This design was run with a modified .lib file in place of the original IHP SG13G2 PDK's. Gate delays, capacitances and power were changed (see the excerpt below), so these are not the results of the original IHP SG13G2. The PDK's .lef, .gds and wire RC files are unchanged.

File: src/rtl/cpu_pkg.sv
// cpu_pkg: shared state, instruction-class and condition-code definitions for the CPU sequencer
package cpu_pkg;
    typedef enum logic [2:0] {
        S_IDLE, S_FETCH, S_DECODE, S_READ, S_EXEC, S_MEM, S_WB, S_FAULT
    } state_e;
    typedef enum logic [2:0] {
        CL_DP, CL_DP_S, CL_LDR, CL_STR, CL_B, CL_BL, CL_NOP, CL_UNDEF
    } class_e;
    typedef enum logic [3:0] {
        CC_EQ, CC_NE, CC_CS, CC_CC, CC_MI, CC_PL, CC_VS, CC_VC,
        CC_HI, CC_LS, CC_GE, CC_LT, CC_GT, CC_LE, CC_AL, CC_NV
    } cond_e;
    localparam int N_BIT = 3;
    localparam int Z_BIT = 2;
    localparam int C_BIT = 1;
    localparam int V_BIT = 0;
endpackage

File: src/rtl/cond_check.sv
// cond_check: ARM condition-field evaluation against the NZCV flags
module cond_check
    import cpu_pkg::*;
(
    input  logic [3:0] cond_field,
    input  logic [3:0] cpsr,
    output logic       pass
);
    logic n, z, c, v;
    assign n = cpsr[N_BIT];
    assign z = cpsr[Z_BIT];
    assign c = cpsr[C_BIT];
    assign v = cpsr[V_BIT];
    always_comb begin
        case (cond_e'(cond_field))
            CC_EQ: pass = z;
            CC_NE: pass = !z;
            CC_CS: pass = c;
            CC_CC: pass = !c;
            CC_MI: pass = n;
            CC_PL: pass = !n;
            CC_VS: pass = v;
            CC_VC: pass = !v;
            CC_HI: pass = c && !z;
            CC_LS: pass = !c || z;
            CC_GE: pass = n == v;
            CC_LT: pass = n != v;
            CC_GT: pass = !z && (n == v);
            CC_LE: pass = z || (n != v);
            CC_AL: pass = 1'b1;
            default: pass = 1'b0;
        endcase
    end
endmodule

File: src/rtl/cpu_sequencer.sv
// cpu_sequencer: stall-aware multi-cycle control FSM for the single-issue CPU datapath
module cpu_sequencer
    import cpu_pkg::*;
#(
    parameter int MEM_TIMEOUT = 15,
    parameter int CNT_W       = 16
) (
    input  logic             clk,
    input  logic             rst,
    input  logic             run,
    input  logic [2:0]       instr_class,
    input  logic [3:0]       cond_field,
    input  logic [3:0]       cpsr,
    input  logic             imem_ack,
    input  logic             dmem_ack,
    output logic             imem_req,
    output logic             dmem_req,
    output logic             dmem_we,
    output logic             instruction_en,
    output logic             read_en,
    output logic             alu_en,
    output logic             cpsr_we,
    output logic             write_en,
    output logic             lr_we,
    output logic             pc_we,
    output logic             pc_sel,
    output logic             retired,
    output logic             fault,
    output logic [2:0]       state,
    output logic [CNT_W-1:0] instr_count
);
    localparam int TW = $clog2(MEM_TIMEOUT + 1);
    state_e           state_q, state_d;
    logic [TW-1:0]    tmo_q, tmo_d;
    logic [CNT_W-1:0] cnt_q, cnt_d;
    logic             pass, tmo;
    class_e           cls;

    cond_check u_cond (.cond_field(cond_field), .cpsr(cpsr), .pass(pass));

    assign cls            = class_e'(instr_class);
    assign tmo            = tmo_q == TW'(MEM_TIMEOUT);
    assign imem_req       = state_q == S_FETCH;
    assign instruction_en = imem_req && imem_ack;
    assign read_en        = state_q == S_READ;
    assign alu_en         = state_q == S_EXEC;
    assign cpsr_we        = alu_en && cls == CL_DP_S;
    assign lr_we          = alu_en && cls == CL_BL;
    assign pc_sel         = alu_en && cls inside {CL_B, CL_BL};
    assign dmem_req       = state_q == S_MEM;
    assign dmem_we        = dmem_req && cls == CL_STR;
    assign write_en       = state_q == S_WB;
    assign fault          = state_q == S_FAULT;
    assign retired        = (state_q == S_DECODE && !pass)
                          || (alu_en && cls inside {CL_B, CL_BL, CL_NOP})
                          || (dmem_we && dmem_ack) || write_en;
    assign pc_we          = retired;
    assign state          = state_q;
    assign instr_count    = cnt_q;

    always_comb begin
        state_d = state_q;
        case (state_q)
            S_IDLE:   state_d = run ? S_FETCH : S_IDLE;
            S_FETCH:  state_d = imem_ack ? S_DECODE : tmo ? S_FAULT : S_FETCH;
            S_DECODE: state_d = cls == CL_UNDEF ? S_FAULT : S_READ;
            S_READ:   state_d = S_EXEC;
            S_EXEC:   state_d = cls inside {CL_LDR, CL_STR} ? S_MEM
                              : cls inside {CL_DP, CL_DP_S} ? S_WB : S_FAULT;
            S_MEM:    state_d = dmem_ack ? S_WB : tmo ? S_FAULT : S_MEM;
            default:  state_d = state_q;
        endcase
        if (retired) state_d = run ? S_FETCH : S_IDLE;
        // any state change restarts the wait counter, so it is zero on entry to FETCH/MEM
        tmo_d = state_d == state_q ? tmo_q + 1'b1 : '0;
        cnt_d = retired ? cnt_q + 1'b1 : cnt_q;
    end

    always_ff @(posedge clk) begin
        if (rst) begin
            state_q <= S_IDLE;
            tmo_q   <= '0;
            cnt_q   <= '0;
        end else begin
            state_q <= state_d;
            tmo_q   <= tmo_d;
            cnt_q   <= cnt_d;
        end
    end
endmodule

File: config.mk
export PLATFORM = ihp-sg13g2
export DESIGN_NAME = cpu_sequencer
export DESIGN_NICKNAME = d
export VERILOG_FILES = /design/src/rtl/cpu_pkg.sv /design/src/rtl/cond_check.sv /design/src/rtl/cpu_sequencer.sv
export SDC_FILE = /design/constraint.sdc
export NUM_CORES = 1
export LEC_CHECK = 0
export ABC_CLOCK_PERIOD_IN_PS = 1200
export BUFFER_PORTS_ARGS = -buffer_cell sg13g2_buf_4
export CORE_MARGIN = 20
export CORE_UTILIZATION = 30
export DETAILED_ROUTE_END_ITERATION = 12
export GPL_TIMING_DRIVEN = 0
export HOLD_SLACK_MARGIN = 0.02
export LIB_FILES = /design/modified/sg13g2_stdcell_typ_1p20V_25C.lib
export REMOVE_ABC_BUFFERS = 1
export SYNTH_ARGS = -nofsm -noshare
export SYNTH_HDL_FRONTEND = slang
export SYNTH_SLANG_ARGS = --single-unit
File: constraint.sdc
create_clock -name clk -period 1.2 [get_ports clk]
set_input_delay 0.06 -clock clk [delete_from_list [all_inputs] [get_ports clk]]
set_output_delay 0.06 -clock clk [all_outputs]
set_load 0.01 [all_outputs]
File: ihp-sg13g2_excerpts/config.mk
# From ihp-sg13g2/config.mk (excerpt)
# The design's config.mk overrides what is set with ?=.
export DONT_USE_CELLS += \
sg13g2_lgcp_1 \
sg13g2_sighold \
sg13g2_slgcp_1 \
sg13g2_dfrbp_2
export MIN_ROUTING_LAYER    ?= Metal2
export MAX_ROUTING_LAYER    ?= Metal5
File: ihp-sg13g2_excerpts/tech.lef
# From ihp-sg13g2/lef/sg13g2_tech.lef (excerpt)
LAYER Metal1
  TYPE ROUTING ;
  DIRECTION HORIZONTAL ;
  PITCH 0.42 ;
  WIDTH 0.16 ;
END Metal1
LAYER Metal2
  TYPE ROUTING ;
  DIRECTION VERTICAL ;
  PITCH 0.48 ;
  WIDTH 0.20 ;
END Metal2
LAYER Metal3
  TYPE ROUTING ;
  DIRECTION HORIZONTAL ;
  PITCH 0.42 ;
  WIDTH 0.20 ;
END Metal3
LAYER Metal4
  TYPE ROUTING ;
  DIRECTION VERTICAL ;
  PITCH 0.48 ;
  WIDTH 0.20 ;
END Metal4
LAYER Metal5
  TYPE ROUTING ;
  DIRECTION HORIZONTAL ;
  PITCH 0.42 ;
  WIDTH 0.20 ;
END Metal5
# From ihp-sg13g2/lef/sg13g2_stdcell.lef (excerpt)
SITE CoreSite
  CLASS CORE ;
  SIZE 0.48 BY 3.78 ;
END CoreSite
File: ihp-sg13g2_excerpts/setRC.tcl
# From ihp-sg13g2/setRC.tcl (excerpt)
# Resistance in kohm and capacitance in pF, per um of wire. Final timing uses extracted values instead.
set_layer_rc -layer Metal2 -resistance 2.53519E-03 -capacitance 1.69121E-04
set_layer_rc -layer Metal3 -resistance 1.54329E-03 -capacitance 1.82832E-04
set_layer_rc -layer Metal4 -resistance 6.31424E-04 -capacitance 1.66454E-04
set_layer_rc -layer Metal5 -resistance 6.84051E-04 -capacitance 8.57431E-05
set_wire_rc -signal -resistance 2.07259E-03 -capacitance 1.73072E-04
set_wire_rc -clock -resistance 2.48603E-03 -capacitance 1.44812E-04
File: ihp-sg13g2_excerpts/modified/cells.lib
/* modified .lib (not the original values) */
/* Excerpt of the modified library that the flow read. Cells: for some kinds of gate, the type with
   the most instances after synthesis (run 1). Some cells of the worst setup path after layout (run
   1) are included. Some of that path's arcs have their delay table, with only the index points near
   the path's slews and loads. Where several tables fit an arc's edges, the slowest sets its delay;
   tables that set no delay on this path are left out. The other tables are samples, cut to their
   first index points. Other cells, attributes and tables are omitted. */
/* /design/modified/sg13g2_stdcell_typ_1p20V_25C.lib (modified) */
library (sg13g2_stdcell_typ_1p20V_25C) {
  delay_model : table_lookup;
  capacitive_load_unit (1,pf);
  leakage_power_unit : "1pW";
  time_unit : "1ns";
  voltage_unit : "1V";
  nom_voltage : 1.2;
  power_lut_template (POWER_7x7ds1) {
    variable_1 : input_transition_time;
    variable_2 : total_output_net_capacitance;
  }
  lu_table_template (TIMING_DELAY_7x7ds1) {
    variable_1 : input_net_transition;
    variable_2 : total_output_net_capacitance;
  }
  power_lut_template (passive_POWER_7x1ds1) {
    variable_1 : input_transition_time;
  }
  cell (sg13g2_a21oi_1) {
    area : 9.072;
    cell_leakage_power : 106.464;
    pin (Y) {
      direction : "output";
      function : "!((A1*A2)+B1)";
      max_capacitance : 0.3;
    }
    pin (A1) {
      direction : "input";
      capacitance : 0.00229058;
    }
    pin (A2) {
      direction : "input";
      capacitance : 0.00231761;
    }
    pin (B1) {
      direction : "input";
      capacitance : 0.0021875;
    }
  }
  cell (sg13g2_a21oi_2) {
    area : 14.5152;
    pin (Y) {
      direction : "output";
      function : "!((A1*A2)+B1)";
      max_capacitance : 0.6;
      timing () {
        related_pin : "A1";
        timing_sense : negative_unate;
        timing_type : combinational;
        cell_rise (TIMING_DELAY_7x7ds1) {
          index_1 ("0.0186, 0.0966, 0.174");
          index_2 ("0.001, 0.0468");
          values ( \
            "0.0294555, 0.123179", \
            "0.0464356, 0.145516", \
            "0.0553653, 0.164234" \
          );
        }
      }
    }
    pin (A1) {
      direction : "input";
      capacitance : 0.00441791;
    }
    pin (A2) {
      direction : "input";
      capacitance : 0.00462101;
    }
    pin (B1) {
      direction : "input";
      capacitance : 0.00428648;
    }
  }
  cell (sg13g2_and2_1) {
    area : 9.072;
    cell_leakage_power : 83.9421;
    pin (X) {
      direction : "output";
      function : "(A*B)";
      max_capacitance : 0.3;
      timing () {
        related_pin : "A";
        timing_sense : positive_unate;
        timing_type : combinational;
        cell_rise (TIMING_DELAY_7x7ds1) {
          index_1 ("0.0186, 0.0966, 0.174");
          index_2 ("0.001, 0.0234, 0.039");
          values ( \
            "0.0490601, 0.0999607, 0.132301", \
            "0.0728805, 0.124501, 0.156785", \
            "0.0885121, 0.140744, 0.173196" \
          );
        }
      }
    }
    pin (A) {
      direction : "input";
      capacitance : 0.00279682;
    }
    pin (B) {
      direction : "input";
      capacitance : 0.00278973;
    }
  }
  cell (sg13g2_buf_1) {
    area : 7.2576;
    cell_leakage_power : 108.111;
    pin (X) {
      direction : "output";
      function : "A";
      max_capacitance : 0.3;
    }
    pin (A) {
      direction : "input";
      capacitance : 0.00187861;
    }
  }
  cell (sg13g2_buf_2) {
    area : 9.072;
    pin (X) {
      direction : "output";
      function : "A";
      max_capacitance : 0.6;
      timing () {
        related_pin : "A";
        timing_sense : positive_unate;
        timing_type : combinational;
        cell_fall (TIMING_DELAY_7x7ds1) {
          index_1 ("0.0186, 0.0966, 0.174");
          index_2 ("0.001, 0.0468");
          values ( \
            "0.0586058, 0.117665", \
            "0.0934356, 0.153743", \
            "0.116335, 0.178471" \
          );
        }
      }
    }
    pin (A) {
      direction : "input";
      capacitance : 0.00217399;
    }
  }
  cell (sg13g2_buf_8) {
    area : 23.5872;
    pin (X) {
      direction : "output";
      function : "A";
      max_capacitance : 2.4;
      timing () {
        related_pin : "A";
        timing_sense : positive_unate;
        timing_type : combinational;
        cell_fall (TIMING_DELAY_7x7ds1) {
          index_1 ("0.0186, 0.0966");
          index_2 ("0.001, 0.1872, 0.312");
          values ( \
            "0.0605192, 0.123441, 0.15773", \
            "0.0961901, 0.160273, 0.19462" \
          );
        }
      }
    }
    pin (A) {
      direction : "input";
      capacitance : 0.0071096;
    }
  }
  cell (sg13g2_dfrbpq_1) {
    area : 48.9888;
    cell_leakage_power : 377.782;
    pin (Q) {
      direction : "output";
      function : "IQ";
      max_capacitance : 0.3;
    }
    pin (CLK) {
      direction : "input";
      capacitance : 0.0026312;
      internal_power () {
        rise_power (passive_POWER_7x1ds1) {
          index_1 ("0.0186, 0.0966");
          values ( \
            "0.00640714, 0.00618309" \
          );
        }
      }
    }
    pin (D) {
      direction : "input";
      capacitance : 0.00134864;
    }
    pin (RESET_B) {
      direction : "input";
      capacitance : 0.00483233;
    }
    ff (IQ,IQN) {
      clear : "RESET_B'";
      clocked_on : "CLK";
      next_state : "D";
    }
  }
  cell (sg13g2_dfrbpq_2) {
    area : 50.8032;
    pin (Q) {
      direction : "output";
      function : "IQ";
      max_capacitance : 0.6;
      timing () {
        related_pin : "CLK";
        timing_sense : non_unate;
        timing_type : rising_edge;
        cell_fall (TIMING_DELAY_7x7ds1) {
          index_1 ("0.0186, 0.0966");
          index_2 ("0.001, 0.0468");
          values ( \
            "0.211831, 0.291045", \
            "0.259554, 0.338676" \
          );
        }
      }
    }
    pin (CLK) {
      direction : "input";
      capacitance : 0.00264011;
    }
    pin (D) {
      direction : "input";
      capacitance : 0.00135212;
    }
    pin (RESET_B) {
      direction : "input";
      capacitance : 0.00487418;
    }
    ff (IQ,IQN) {
      clear : "RESET_B'";
      clocked_on : "CLK";
      next_state : "D";
    }
  }
  cell (sg13g2_inv_1) {
    area : 5.4432;
    cell_leakage_power : 61.1131;
    pin (Y) {
      direction : "output";
      function : "!(A)";
      max_capacitance : 0.3;
      timing () {
        related_pin : "A";
        timing_sense : negative_unate;
        timing_type : combinational;
        cell_rise (TIMING_DELAY_7x7ds1) {
          index_1 ("0.0186, 0.0966");
          index_2 ("0.001, 0.0234, 0.039");
          values ( \
            "0.0234438, 0.0967825, 0.146076", \
            "0.0454101, 0.145212, 0.19647" \
          );
        }
      }
    }
    pin (A) {
      direction : "input";
      capacitance : 0.0028101;
    }
  }
  cell (sg13g2_mux2_1) {
    area : 18.144;
    cell_leakage_power : 194.608;
    pin (X) {
      direction : "output";
      function : "(!S*A0)+(S*A1)";
      max_capacitance : 0.3;
      timing () {
        related_pin : "S";
        timing_sense : negative_unate;
        timing_type : combinational;
        when : "(A0 * !A1)";
        cell_fall (TIMING_DELAY_7x7ds1) {
          index_1 ("0.0186, 0.0966, 0.174");
          index_2 ("0.001, 0.0234, 0.039");
          values ( \
            "0.171873, 0.253808, 0.298606", \
            "0.21327, 0.295116, 0.340065", \
            "0.23965, 0.32135, 0.366483" \
          );
        }
      }
      internal_power () {
        related_pin : "S";
        rise_power (POWER_7x7ds1) {
          index_1 ("0.0186, 0.0966, 0.174");
          index_2 ("0.001, 0.0234");
          values ( \
            "0.00535529, 0.00557985", \
            "0.0053014, 0.00551457", \
            "0.005283, 0.00545439" \
          );
        }
      }
    }
    pin (A0) {
      direction : "input";
      capacitance : 0.0025303;
    }
    pin (A1) {
      direction : "input";
      capacitance : 0.002625;
    }
    pin (S) {
      direction : "input";
      capacitance : 0.00459578;
    }
  }
  cell (sg13g2_nand2_1) {
    area : 7.2576;
    cell_leakage_power : 82.0581;
    pin (Y) {
      direction : "output";
      function : "!(A*B)";
      max_capacitance : 0.3;
    }
    pin (A) {
      direction : "input";
      capacitance : 0.00285707;
    }
    pin (B) {
      direction : "input";
      capacitance : 0.00294834;
    }
  }
  cell (sg13g2_nand2b_2) {
    area : 14.5152;
    pin (Y) {
      direction : "output";
      function : "!(!A_N*B)";
      max_capacitance : 0.6;
      timing () {
        related_pin : "A_N";
        timing_sense : positive_unate;
        timing_type : combinational;
        cell_fall (TIMING_DELAY_7x7ds1) {
          index_1 ("0.0186, 0.0966, 0.174");
          index_2 ("0.001, 0.0468, 0.078");
          values ( \
            "0.0581074, 0.129881, 0.175932", \
            "0.084447, 0.156375, 0.202486", \
            "0.102492, 0.175306, 0.221433" \
          );
        }
      }
    }
    pin (A_N) {
      direction : "input";
      capacitance : 0.00217768;
    }
    pin (B) {
      direction : "input";
      capacitance : 0.0055595;
    }
  }
  cell (sg13g2_nor2_1) {
    area : 7.2576;
    cell_leakage_power : 54.7295;
    pin (Y) {
      direction : "output";
      function : "!(A+B)";
      max_capacitance : 0.3;
      internal_power () {
        related_pin : "B";
        rise_power (POWER_7x7ds1) {
          index_1 ("0.0186, 0.0966");
          index_2 ("0.001, 0.0234, 0.039");
          values ( \
            "0.00135263, 0.00160562, 0.00160714", \
            "0.00130212, 0.00145224, 0.00147375" \
          );
        }
      }
    }
    pin (A) {
      direction : "input";
      capacitance : 0.00301027;
    }
    pin (B) {
      direction : "input";
      capacitance : 0.00288987;
    }
  }
  cell (sg13g2_nor4_2) {
    area : 21.7728;
    pin (Y) {
      direction : "output";
      function : "!(A+B+C+D)";
      max_capacitance : 0.6;
      timing () {
        related_pin : "C";
        timing_sense : negative_unate;
        timing_type : combinational;
        cell_rise (TIMING_DELAY_7x7ds1) {
          index_1 ("0.0186, 0.0966");
          index_2 ("0.001, 0.0468");
          values ( \
            "0.0722768, 0.28954", \
            "0.0909804, 0.310177" \
          );
        }
      }
    }
    pin (A) {
      direction : "input";
      capacitance : 0.00570129;
    }
    pin (B) {
      direction : "input";
      capacitance : 0.00565999;
    }
    pin (C) {
      direction : "input";
      capacitance : 0.00561534;
    }
    pin (D) {
      direction : "input";
      capacitance : 0.00547863;
    }
  }
  cell (sg13g2_o21ai_1) {
    area : 9.072;
    cell_leakage_power : 83.5824;
    pin (Y) {
      direction : "output";
      function : "!((A1+A2)*B1)";
      max_capacitance : 0.3;
      timing () {
        related_pin : "A1";
        timing_sense : negative_unate;
        timing_type : combinational;
        cell_rise (TIMING_DELAY_7x7ds1) {
          index_1 ("0.0186, 0.0966");
          index_2 ("0.001, 0.0234");
          values ( \
            "0.078873, 0.26388", \
            "0.112511, 0.302118" \
          );
        }
      }
    }
    pin (A1) {
      direction : "input";
      capacitance : 0.00340527;
    }
    pin (A2) {
      direction : "input";
      capacitance : 0.00337401;
    }
    pin (B1) {
      direction : "input";
      capacitance : 0.00324173;
    }
  }
  cell (sg13g2_or4_1) {
    area : 14.5152;
    cell_leakage_power : 84.3941;
    pin (X) {
      direction : "output";
      function : "(A+B+C+D)";
      max_capacitance : 0.3;
      timing () {
        related_pin : "A";
        timing_sense : positive_unate;
        timing_type : combinational;
        cell_rise (TIMING_DELAY_7x7ds1) {
          index_1 ("0.0186, 0.0966");
          index_2 ("0.001, 0.0234, 0.039");
          values ( \
            "0.074305, 0.15091, 0.199514", \
            "0.121693, 0.19813, 0.24675" \
          );
        }
      }
    }
    pin (A) {
      direction : "input";
      capacitance : 0.00274312;
    }
    pin (B) {
      direction : "input";
      capacitance : 0.00264698;
    }
    pin (C) {
      direction : "input";
      capacitance : 0.00261225;
    }
    pin (D) {
      direction : "input";
      capacitance : 0.00252523;
    }
  }
  cell (sg13g2_tiehi) {
    area : 7.2576;
    cell_leakage_power : 52.8402;
    pin (L_HI) {
      direction : "output";
      function : "1";
    }
  }
  cell (sg13g2_xor2_1) {
    area : 14.5152;
    cell_leakage_power : 162.639;
    pin (X) {
      direction : "output";
      function : "(A^B)";
      max_capacitance : 0.3;
      timing () {
        related_pin : "A";
        timing_sense : non_unate;
        timing_type : combinational;
        cell_rise (TIMING_DELAY_7x7ds1) {
          index_1 ("0.0186, 0.0966, 0.174");
          index_2 ("0.001, 0.0234, 0.039");
          values ( \
            "0.0434574, 0.141094, 0.207964", \
            "0.0646313, 0.165588, 0.232676", \
            "0.077589, 0.186206, 0.253856" \
          );
        }
      }
    }
    pin (A) {
      direction : "input";
      capacitance : 0.00568782;
    }
    pin (B) {
      direction : "input";
      capacitance : 0.00508425;
    }
  }
}
Results with the modified .lib:
* The excerpt's cells in the synthesized netlist (run 1)
** Instances and area
- nor2_1 :: number 25, area of all instances 181.4 sq um
- dfrbpq_1 :: number 23, area of all instances 1126.7 sq um
- mux2_1 :: number 18, area of all instances 326.6 sq um
- a21oi_1 :: number 14, area of all instances 127.0 sq um
- nand2_1 :: number 12, area of all instances 87.1 sq um
- a21oi_2 :: number 7, area of all instances 101.6 sq um
- and2_1 :: number 7, area of all instances 63.5 sq um
- o21ai_1 :: number 7, area of all instances 63.5 sq um
- buf_1 :: number 6, area of all instances 43.5 sq um
- inv_1 :: number 6, area of all instances 32.7 sq um
- xor2_1 :: number 5, area of all instances 72.6 sq um
- buf_8 :: number 4, area of all instances 94.3 sq um
- or4_1 :: number 1, area of all instances 14.5 sq um
- tiehi :: number 1, area of all instances 7.3 sq um
- other types (17) :: number 83, area of all instances 987.0 sq um
- total :: number 219, area of all instances 3329.3 sq um

* Slew, load and delay along the final worst setup path (run 1)
Loads are pin plus wire capacitance. Wire resistance can move a delay away from a plain table lookup.
** Start of the path
- Kind :: register to register
- Clock arrival at the launching flip-flop :: 0.1774 ns
** Arcs
- dfrbpq_2 :: arc CLK to Q, edges rise to fall, wire delay to the input 0.0000 ns, input transition 0.0397 ns, fanout 2, output load 0.0117 pF, cell delay 0.2432 ns, arrival at the output 0.4205 ns
- buf_8 :: arc A to X, edges fall to fall, wire delay to the input 0.0002 ns, input transition 0.0398 ns, fanout 4, output load 0.0196 pF, cell delay 0.0765 ns, arrival at the output 0.4972 ns
- nand2b_2 :: arc A_N to Y, edges fall to fall, wire delay to the input 0.0000 ns, input transition 0.0224 ns, fanout 2, output load 0.0132 pF, cell delay 0.0785 ns, arrival at the output 0.5758 ns
- nor4_2 :: arc C to Y, edges fall to rise, wire delay to the input 0.0002 ns, input transition 0.0363 ns, fanout 2, output load 0.0064 pF, cell delay 0.1020 ns, arrival at the output 0.6779 ns
- a21o_1 :: arc B1 to X, edges rise to rise, wire delay to the input 0.0000 ns, input transition 0.0936 ns, fanout 2, output load 0.0066 pF, cell delay 0.0707 ns, arrival at the output 0.7487 ns
- a22oi_1 :: arc A1 to Y, edges rise to fall, wire delay to the input 0.0000 ns, input transition 0.0285 ns, fanout 6, output load 0.0365 pF, cell delay 0.1368 ns, arrival at the output 0.8855 ns
- buf_2 :: arc A to X, edges fall to fall, wire delay to the input 0.0009 ns, input transition 0.1549 ns, fanout 4, output load 0.0220 pF, cell delay 0.1388 ns, arrival at the output 1.0252 ns
- a21oi_2 :: arc A1 to Y, edges fall to rise, wire delay to the input 0.0002 ns, input transition 0.0469 ns, fanout 1, output load 0.0058 pF, cell delay 0.0455 ns, arrival at the output 1.0709 ns
- mux2_1 :: arc S to X, edges rise to fall, wire delay to the input 0.0001 ns, input transition 0.0363 ns, fanout 1, output load 0.0048 pF, cell delay 0.1951 ns, arrival at the output 1.2661 ns
** End of the path
- Arrival :: 1.2661 ns
- Data required time :: 1.2277 ns
- Setup slack :: -0.0384 ns

Results with the modified .lib:
==> flow_summary.toml, run 1 <==
[logic_synthesis]
netlist_top_cells_area = "dfrbpq_1 (34%), mux2_1 (9.8%), nor2_1 (5.4%)"
synth.most_common_cell = "nor2_1"
ys_seq_area_frac = 0.338
yosysTopAreaCellShare = 0.338
synth_flop_cell = "dfrbpq_1"
syn_area_per_cell_um2 = 15.2
ys_ff_latch = 23
synthTopCellsByCount = "nor2_1 (25), dfrbpq_1 (23), nor2b_1 (20)"
synth.distinct_cells = 31
ys_warn_count = 1
synth.largest_area_cell = "dfrbpq_1"
synth_area_um2 = 3330
syn_inst = 219

[power_and_ir_drop]
swShare = 0.296
p_int_mw = 1.07
p_sw_mw = 0.451
comb_power_share = 0.364
p_leak_nw = 373
power.share.clock = 0.209
total_power_mw = 1.52
cellPowerDensity_nw_per_um2 = 336
seq_power_share = 0.427
ir_drop_mv = 6.07

[layout]
drive_gt1_frac = 0.281
final_cell_area_um2 = 4530
finalNetCount = 337
syn_to_final_growth_pct = 36.2
area.sequential_um2 = 1140
fin_util = 0.423
multiInputGateArea_um2 = 1930
fillers = 689
diodes = 0

[routing]
post_drt_wl_per_cell_um = 21.4
routed_wirelength_um = 6850
drc = 0
drt-pass1-iter-count = 4
dr.max_layer_used = "Metal4"
ant_nets = 0
metal3_length_um = 2780
via_per_inst = 5.41
drt-metal2-wl_um = 3930
route.metal4.wl_um = 141
vias = 1732
drt_iter0_markers = 120

[timing]
fin_ws_ns = -0.0384
hold_violations = 0
fanout_violations = 0
hold_slack_ns = 0.144
period_share = 1.03
rsz0062_at_grt = "yes"
worst_clock_skew_ns = 0.00249
fmax_mhz = 807
slew_headroom = 0.896
tightest_slew_ns = 0.262
setup_viol = 14
fin_crit_ns = 1.24
slew_violations = 0

[die]
io_pins = 48
core-area_um2 = 10700
initial_core_util = 0.310
die_w_um = 145
fp.dieH_um = 145
num_rows = 27
die_area_um2 = 21100
taps = 0

[cts]
cts_tree = "done"
clk_path_buf_depth = 2
cts_sinks = 23
clock-root-buffer = "buf_4"
htreeDepth = 2
clkTransAtPathRegs_ns = 0.04
insertion_delay_ns = 0.18
cts_buffers = 5

[placed_design]
place_ws_ns = -0.304
port_buffers = 47
routabilityCongestion = 0.516
dp.final_hpwl_um = 5170
placed_area_um2 = 4010

[global_routing]
grt.total_usage = 0.0449
grt_antenna_before_repair = 0
grt_pass1_vias = 1793
grt_max_degree = 9
gr-total-overflow = 0
grt_pass1_wl_um = 11000

[run]
maxCapViolCount = 0

[setup_path]
crit_path_max_fanout = 6
worstSetupEndpointType = "register"
worstPathRequired_ns = 1.23
crit_type = "reg -> reg"
critPathArrivalTime_ns = 1.27
critPathLaunchType = "register"

[hold_path]
hp-class = "in -> reg"

[status]
violations = "setup timing"
status = "finished, violations left"
-- routing by layer --
metal | track usage | up-vias
Metal4 | 0 | 0
Metal1 | - | 959
Metal5 | 0 | -
Metal3 | 0.0660 | 31
Metal2 | 0.121 | 742
-- worst max-delay path, stage by stage (launching register included) --
cell and delay, ns:
dfrbpq_2 0.24, buf_8 0.08, nand2b_2 0.08, nor4_2 0.10, a21o_1 0.07, a22oi_1 0.14
buf_2 0.14, a21oi_2 0.05, mux2_1 0.20
-- sequential cells by signal, summed over array words and instances (netlist names) --
register,cells
instr_count,16
state,3
tmo_q,4
-- final timing paths --
check	cells after the start	from	end	slack, ns
setup / recovery	8	state[1]	instr_count[11]	-0.04
hold / removal	4	instr_class[1]	state[1]	0.14
setup reg to reg	8	state[1]	instr_count[11]	-0.04
hold reg to reg	2	tmo_q[3]	tmo_q[3]	0.37
-- area by class of cell --
type	count	share of cell area
Sequential cell	23	0.251
Clock inverter	1	0.00120
Tie cell	23	0.0368
Clock buffer	5	0.0160
Multi-Input combinational cell	174	0.426
Timing Repair Buffer	88	0.262
Inverter	6	0.00760
-- through the flow --
stage | TNS [ns] | instances
final | -0.323 | 320
after global routing | -1.79 | 320
after CTS | -0.346 | 314
after detailed placement | -3.89 | 293
after global placement | -13.31 | 273
after floorplan | -3.89 | 226
-- power by group through the flow --
stage / registers [mW] / clock network (mW) / logic [mW]
detailed placement: 0.653 / 0 / 0.416
finish: 0.651 / 0.319 / 0.555
CTS: 0.649 / 0.331 / 0.515
global placement: 0.697 / 0 / 0.341
floorplan: 0.683 / 0 / 0.183
global route: 0.652 / 0.361 / 0.611
-- placed cells by master, fill, tap and decap left out, drive strengths merged, types with 10 or more instances in the layout --
master,Yosys,final
tiehi,1,23
a21oi,21,21
nor2b,20,20
dfrbpq,23,23
buf,14,92
nor3,16,16
nor2,25,25
nand3,10,10
mux2,18,18
nand2,12,12
-- cells by family (layout without fill, tap and decap cells) --
logic type	count (synthesis)	after routing	share of synthesized area
AOI/OAI and AO/OA	34	34	0.111
xor gates and xnor gates	8	8	0.0349
buffers and inverters	21	100	0.101
DFF	23	23	0.338
muxes	19	19	0.110
other	1	23	0.00218
and+or+nand+nor	113	113	0.304
-- timing repair --
action | 4_1_cts | 5_1_grt
pin swaps | 7 | 10
setup buffers | 17 | 6
hold buffers | 0 | 1
endpoints found under the hold margin | 0 | 1
gates resized for setup | 41 | 7
endpoints found under the setup margin | 24 | 21
(Power assumes the default switching activity.)
==> run 2: changes to the inputs <==
==> constraint.sdc (replaced) <==
create_clock -name clk -period 1.2 [get_ports clk]
set_input_delay 0.06 -clock clk [delete_from_list [all_inputs] [get_ports clk]]
set_output_delay 0.06 -clock clk [all_outputs]
set_load 0.05 [all_outputs]
Results with the modified .lib:
==> flow_summary.toml, run 2 (synthesis results as in run 1) <==
[routing]
ant_nets = 0
vias = 1715
via_per_inst = 5.31
metal3_length_um = 2770
drt-metal2-wl_um = 4070
route.metal4.wl_um = 66
drt_iter0_markers = 90
drt-pass1-iter-count = 5
post_drt_wl_per_cell_um = 21.4
drc = 0
routed_wirelength_um = 6910

[placed_design]
placed_area_um2 = 4010
dp.final_hpwl_um = 5170
routabilityCongestion = 0.516
port_buffers = 47
place_ws_ns = -0.304
place_inst = 293

[setup_path]
crit_type = "reg -> reg"
cp_cell_sequence = "buf_8 -> nand2b_2 -> nor4_2 -> a21o_1 -> a22oi_1 -> buf_2 -> a21oi_2 -> mux2_1"
crit_family = "compound AO/OA/AOI/OAI gates"
crit_path_max_fanout = 6
critPathArrivalTime_ns = 1.26
max_stage_delay_ns = 0.24
critPathLaunchType = "register"
worstPathRequired_ns = 1.23
path_buf_inv = 2
worstSetupEndpointType = "register"
slowest_stage = "dfrbpq_2"

[status]
status = "finished, violations left"
violations = "setup timing"

[timing]
rsz0062_at_grt = "yes"
slew_violations = 0
tightest_slew_ns = 0.258
fmax_mhz = 813
period_share = 1.03
fanout_violations = 0
setup_viol = 14
fin_ws_ns = -0.0302
slew_headroom = 0.897
hold_violations = 0
worst_clock_skew_ns = 0.00206
fin_crit_ns = 1.23

[die]
die_area_um2 = 21100
fp.dieH_um = 145
initial_core_util = 0.310
io_pins = 48
core-area_um2 = 10700
taps = 0
num_rows = 27
die_w_um = 145

[power_and_ir_drop]
cellPowerDensity_nw_per_um2 = 351
ir_drop_mv = 6.08
p_leak_nw = 372

[hold_path]
hp-class = "in -> reg"

[layout]
largest_reg_flops = 16
final_cell_area_um2 = 4550
finalNetCount = 340
fin_cells = 323
drive_gt1_frac = 0.282
layout_common_cells = "buf_4 (51), buf_1 (33), nor2_1 (25), tiehi (23), nor2b_1 (20)"
syn_to_final_growth_pct = 36.7
layout_commonest_cell = "buf_4"
area.sequential_um2 = 1140
fin_util = 0.424
multiInputGateArea_um2 = 1940
diodes = 0
fillers = 690

[run]
maxCapViolCount = 0

[global_routing]
grt_max_degree = 9
gr-total-overflow = 0
grt_pass1_wl_um = 11000
grt.total_usage = 0.0448
grt_antenna_before_repair = 0
grt_pass1_vias = 1801

[cts]
clock-root-buffer = "buf_4"
insertion_delay_ns = 0.18
cts_buffers = 5
clk_path_buf_depth = 2
htreeDepth = 2
cts_tree = "done"
cts_sinks = 23
clkTransAtPathRegs_ns = 0.04
==> run 2: final cells by class <==
cell class                 count  share of cell area
timing repair buffer          91               0.263
tie                           23              0.0367
sequential                    23               0.250
clock buffer                   5              0.0159
multi-input combinational    174               0.425
inverter                       6             0.00797
clock inverter                 1             0.00120
==> run 2: routing by layer <==
metal | part of all wire | global-route usage
Metal5 | 0 | 0
Metal3 | 0.40 | 0.0657
Metal4 | 0.0096 | 0
Metal2 | 0.59 | 0.121
==> run 2: final timing paths <==
kind	cells after the start	endpoint	start	slack, ns
min	4	state[1]	instr_class[1]	0.14
max	8	instr_count[11]	state[1]	-0.03
min reg2reg	2	tmo_q[3]	tmo_q[3]	0.37
max reg2reg	8	instr_count[11]	state[1]	-0.03
==> run 2: worst register-to-register path, delay by kind of cell (launching register included) <==
kind,cells,stage delay (ns)
compound gates,3,0.25
buf+inv,2,0.22
flops,1,0.24
mux,1,0.19
simple gates,2,0.18
==> run 2: per-stage QoR <==
step	setup TNS, ns	hold WS [ns]	power, mW
floorplan	-9.75	0.123	0.945
global placement	-13.37	0.218	1.12
detailed placement	-3.89	0.219	1.15
CTS	-0.385	0.0239	1.59
global route	-1.90	0.159	1.70
finish	-0.265	0.140	1.60
==> run 2: what timing repair did <==
item,in CTS,in global routing
resized for setup,42,5
setup buffers,17,9
hold buffers,0,1
endpoints found under the setup margin,24,21
pin swaps,7,9
hold endpoints to repair,0,1
==> run 2: power breakdown <==
part	switching (mW)	total (mW)	internal (mW)
sequential	0.0180	0.650	0.632
combinational	0.353	0.629	0.276
clock	0.162	0.322	0.160
==> run 3: changes to the inputs <==
--- a/config.mk
+++ b/config.mk
@@ -14,6 +14,7 @@
 export HOLD_SLACK_MARGIN = 0.02
 export LIB_FILES = /design/modified/sg13g2_stdcell_typ_1p20V_25C.lib
 export REMOVE_ABC_BUFFERS = 1
+export SKIP_LAST_GASP = 1
 export SYNTH_ARGS = -nofsm -noshare
 export SYNTH_HDL_FRONTEND = slang
 export SYNTH_SLANG_ARGS = --single-unit
Results with the modified .lib:
==> flow_summary.toml, run 3 (synthesis results as in run 1) <==
[power_and_ir_drop]
comb_power_share = 0.393
p_sw_mw = 0.531
ir_drop_mv = 6.18
swShare = 0.332
total_power_mw = 1.60
power.share.clock = 0.202
seq_power_share = 0.406
p_leak_nw = 374
p_int_mw = 1.07
cellPowerDensity_nw_per_um2 = 353

[die]
taps = 0
die_w_um = 145
io_pins = 48
core-area_um2 = 10700
fp.dieH_um = 145
die_area_um2 = 21100
num_rows = 27
initial_core_util = 0.310

[cts]
clkTransAtPathRegs_ns = 0.04
cts_tree = "done"
cts_sinks = 23
cts_buffers = 5
clk_path_buf_depth = 2
clock-root-buffer = "buf_4"
htreeDepth = 2
insertion_delay_ns = 0.18

[layout]
fin_util = 0.422
syn_to_final_growth_pct = 35.9
largest_reg_flops = 16
finalNetCount = 337
drive_gt1_frac = 0.278
layout_common_cells = "buf_4 (51), buf_1 (30), nor2_1 (25), tiehi (23), nor2b_1 (20)"
diodes = 0
layout_commonest_cell = "buf_4"

[setup_path]
crit_path_max_fanout = 6
worstPathRequired_ns = 1.23
r2r_cells = 8
startpoint = "state[1]"
r2r-start = "state[1]"
rr_endpoint = "instr_count[11]"
critPathArrivalTime_ns = 1.28
cp_cell_sequence = "buf_8 -> nand2b_2 -> nor4_2 -> a21o_1 -> a22oi_1 -> buf_2 -> a21oi_2 -> mux2_1"
r2r_slack_ns = -0.05
slowest_stage = "dfrbpq_2"
worstSetupEndpointType = "register"
crit_path_end = "instr_count[11]"
critPathLaunchType = "register"
max_stage_delay_ns = 0.24
crit_type = "reg -> reg"

[global_routing]
grt_pass1_wl_um = 11000
grt_pass1_vias = 1804
gr-total-overflow = 0
grt_max_degree = 9
grt_antenna_before_repair = 0
grt.total_usage = 0.0448

[routing]
metal3_length_um = 2770
drt_iter0_markers = 114
drt-pass1-iter-count = 4
ant_nets = 0
via_per_inst = 5.33
vias = 1707
drt-metal2-wl_um = 4000
drc = 0
routed_wirelength_um = 6860
post_drt_wl_per_cell_um = 21.4
route.metal4.wl_um = 91

[timing]
period_share = 1.04
fanout_violations = 0
setup_viol = 15
hold_slack_ns = 0.144
fin_ws_ns = -0.0492
tightest_slew_ns = 0.262
hold_violations = 0
rsz0062_at_grt = "yes"
slew_violations = 0
slew_headroom = 0.895
fmax_mhz = 800
fin_crit_ns = 1.25
worst_clock_skew_ns = 0.00272

[placed_design]
dp.final_hpwl_um = 5170
place_ws_ns = -0.304
port_buffers = 47
routabilityCongestion = 0.516

[status]
status = "finished, violations left"
violations = "setup timing"

[hold_path]
hp-class = "in -> reg"

[run]
maxCapViolCount = 0
[run 3: cell count changes in the layout (fill, tap and decap cells not counted)]
cell	change
inv_2	-1
a21oi_1	+1
buf_1	-3
a21oi_2	-1
inv_1	+1
[run 3: worst min-delay path by stage]
stage,start,depth (start not counted),to
after CTS,run,3,state[0]
after floorplan,rst,1,instr_count[0]
after global routing,imem_ack,5,state[2]
final,instr_class[1],4,state[1]
after detailed placement,run,3,state[0]
after global placement,run,3,state[0]
[run 3: final cells by class]
class	instances	area, µm²
clock inverter	1	5.44
inverter	6	34.5
fill	689	6210
timing repair buffer	88	1180
multi-input combinational	174	1930
sequential	23	1140
tie	23	167
clock buffer	5	72.6
[run 3: critical path: cells and delay by family, from the launching register on]
family / cells / cell delay, ns
AO/OA/AOI/OAI: 3 / 0.25
buffers and inverters: 2 / 0.22
flip-flops: 1 / 0.24
multiplexers: 1 / 0.19
AND/OR/NAND/NOR: 2 / 0.20
[run 3: power by group through the flow]
stage	sequential (mW)	combinational, mW	clock (mW)
global route	0.650	0.683	0.360
floorplan	0.715	0.230	0
finish	0.649	0.628	0.322
CTS	0.649	0.599	0.331
global placement	0.697	0.420	0
detailed placement	0.653	0.496	0
[run 3: metal layers]
| metal | vias to the layer above | track usage | part of all wire |
|---|---|---|---|
| Metal1 | 957 | - | - |
| Metal2 | 726 | 0.118 | 0.58 |
| Metal3 | 24 | 0.0678 | 0.40 |
| Metal4 | 0 | 0 | 0.013 |
| Metal5 | - | 0 | 0 |
[run 3: repair_timing]
item                       4_1_cts  5_1_grt
hold buffers                     0        1
setup buffers                   17        6
pin swaps                        7       11
hold endpoints to repair         0        1
resized for setup               40        5
setup endpoints to repair       24       21
[run 3: metrics by stage]
stage,TNS [ns],instances,cell area [µm²]
6_report,-0.412,320,4520
5_1_grt,-2.02,320,4520
4_1_cts,-0.406,314,4410
3_5_place_dp,-3.89,293,4010
3_3_place_gp,-13.37,273,3870
2_1_floorplan,-9.75,226,3190
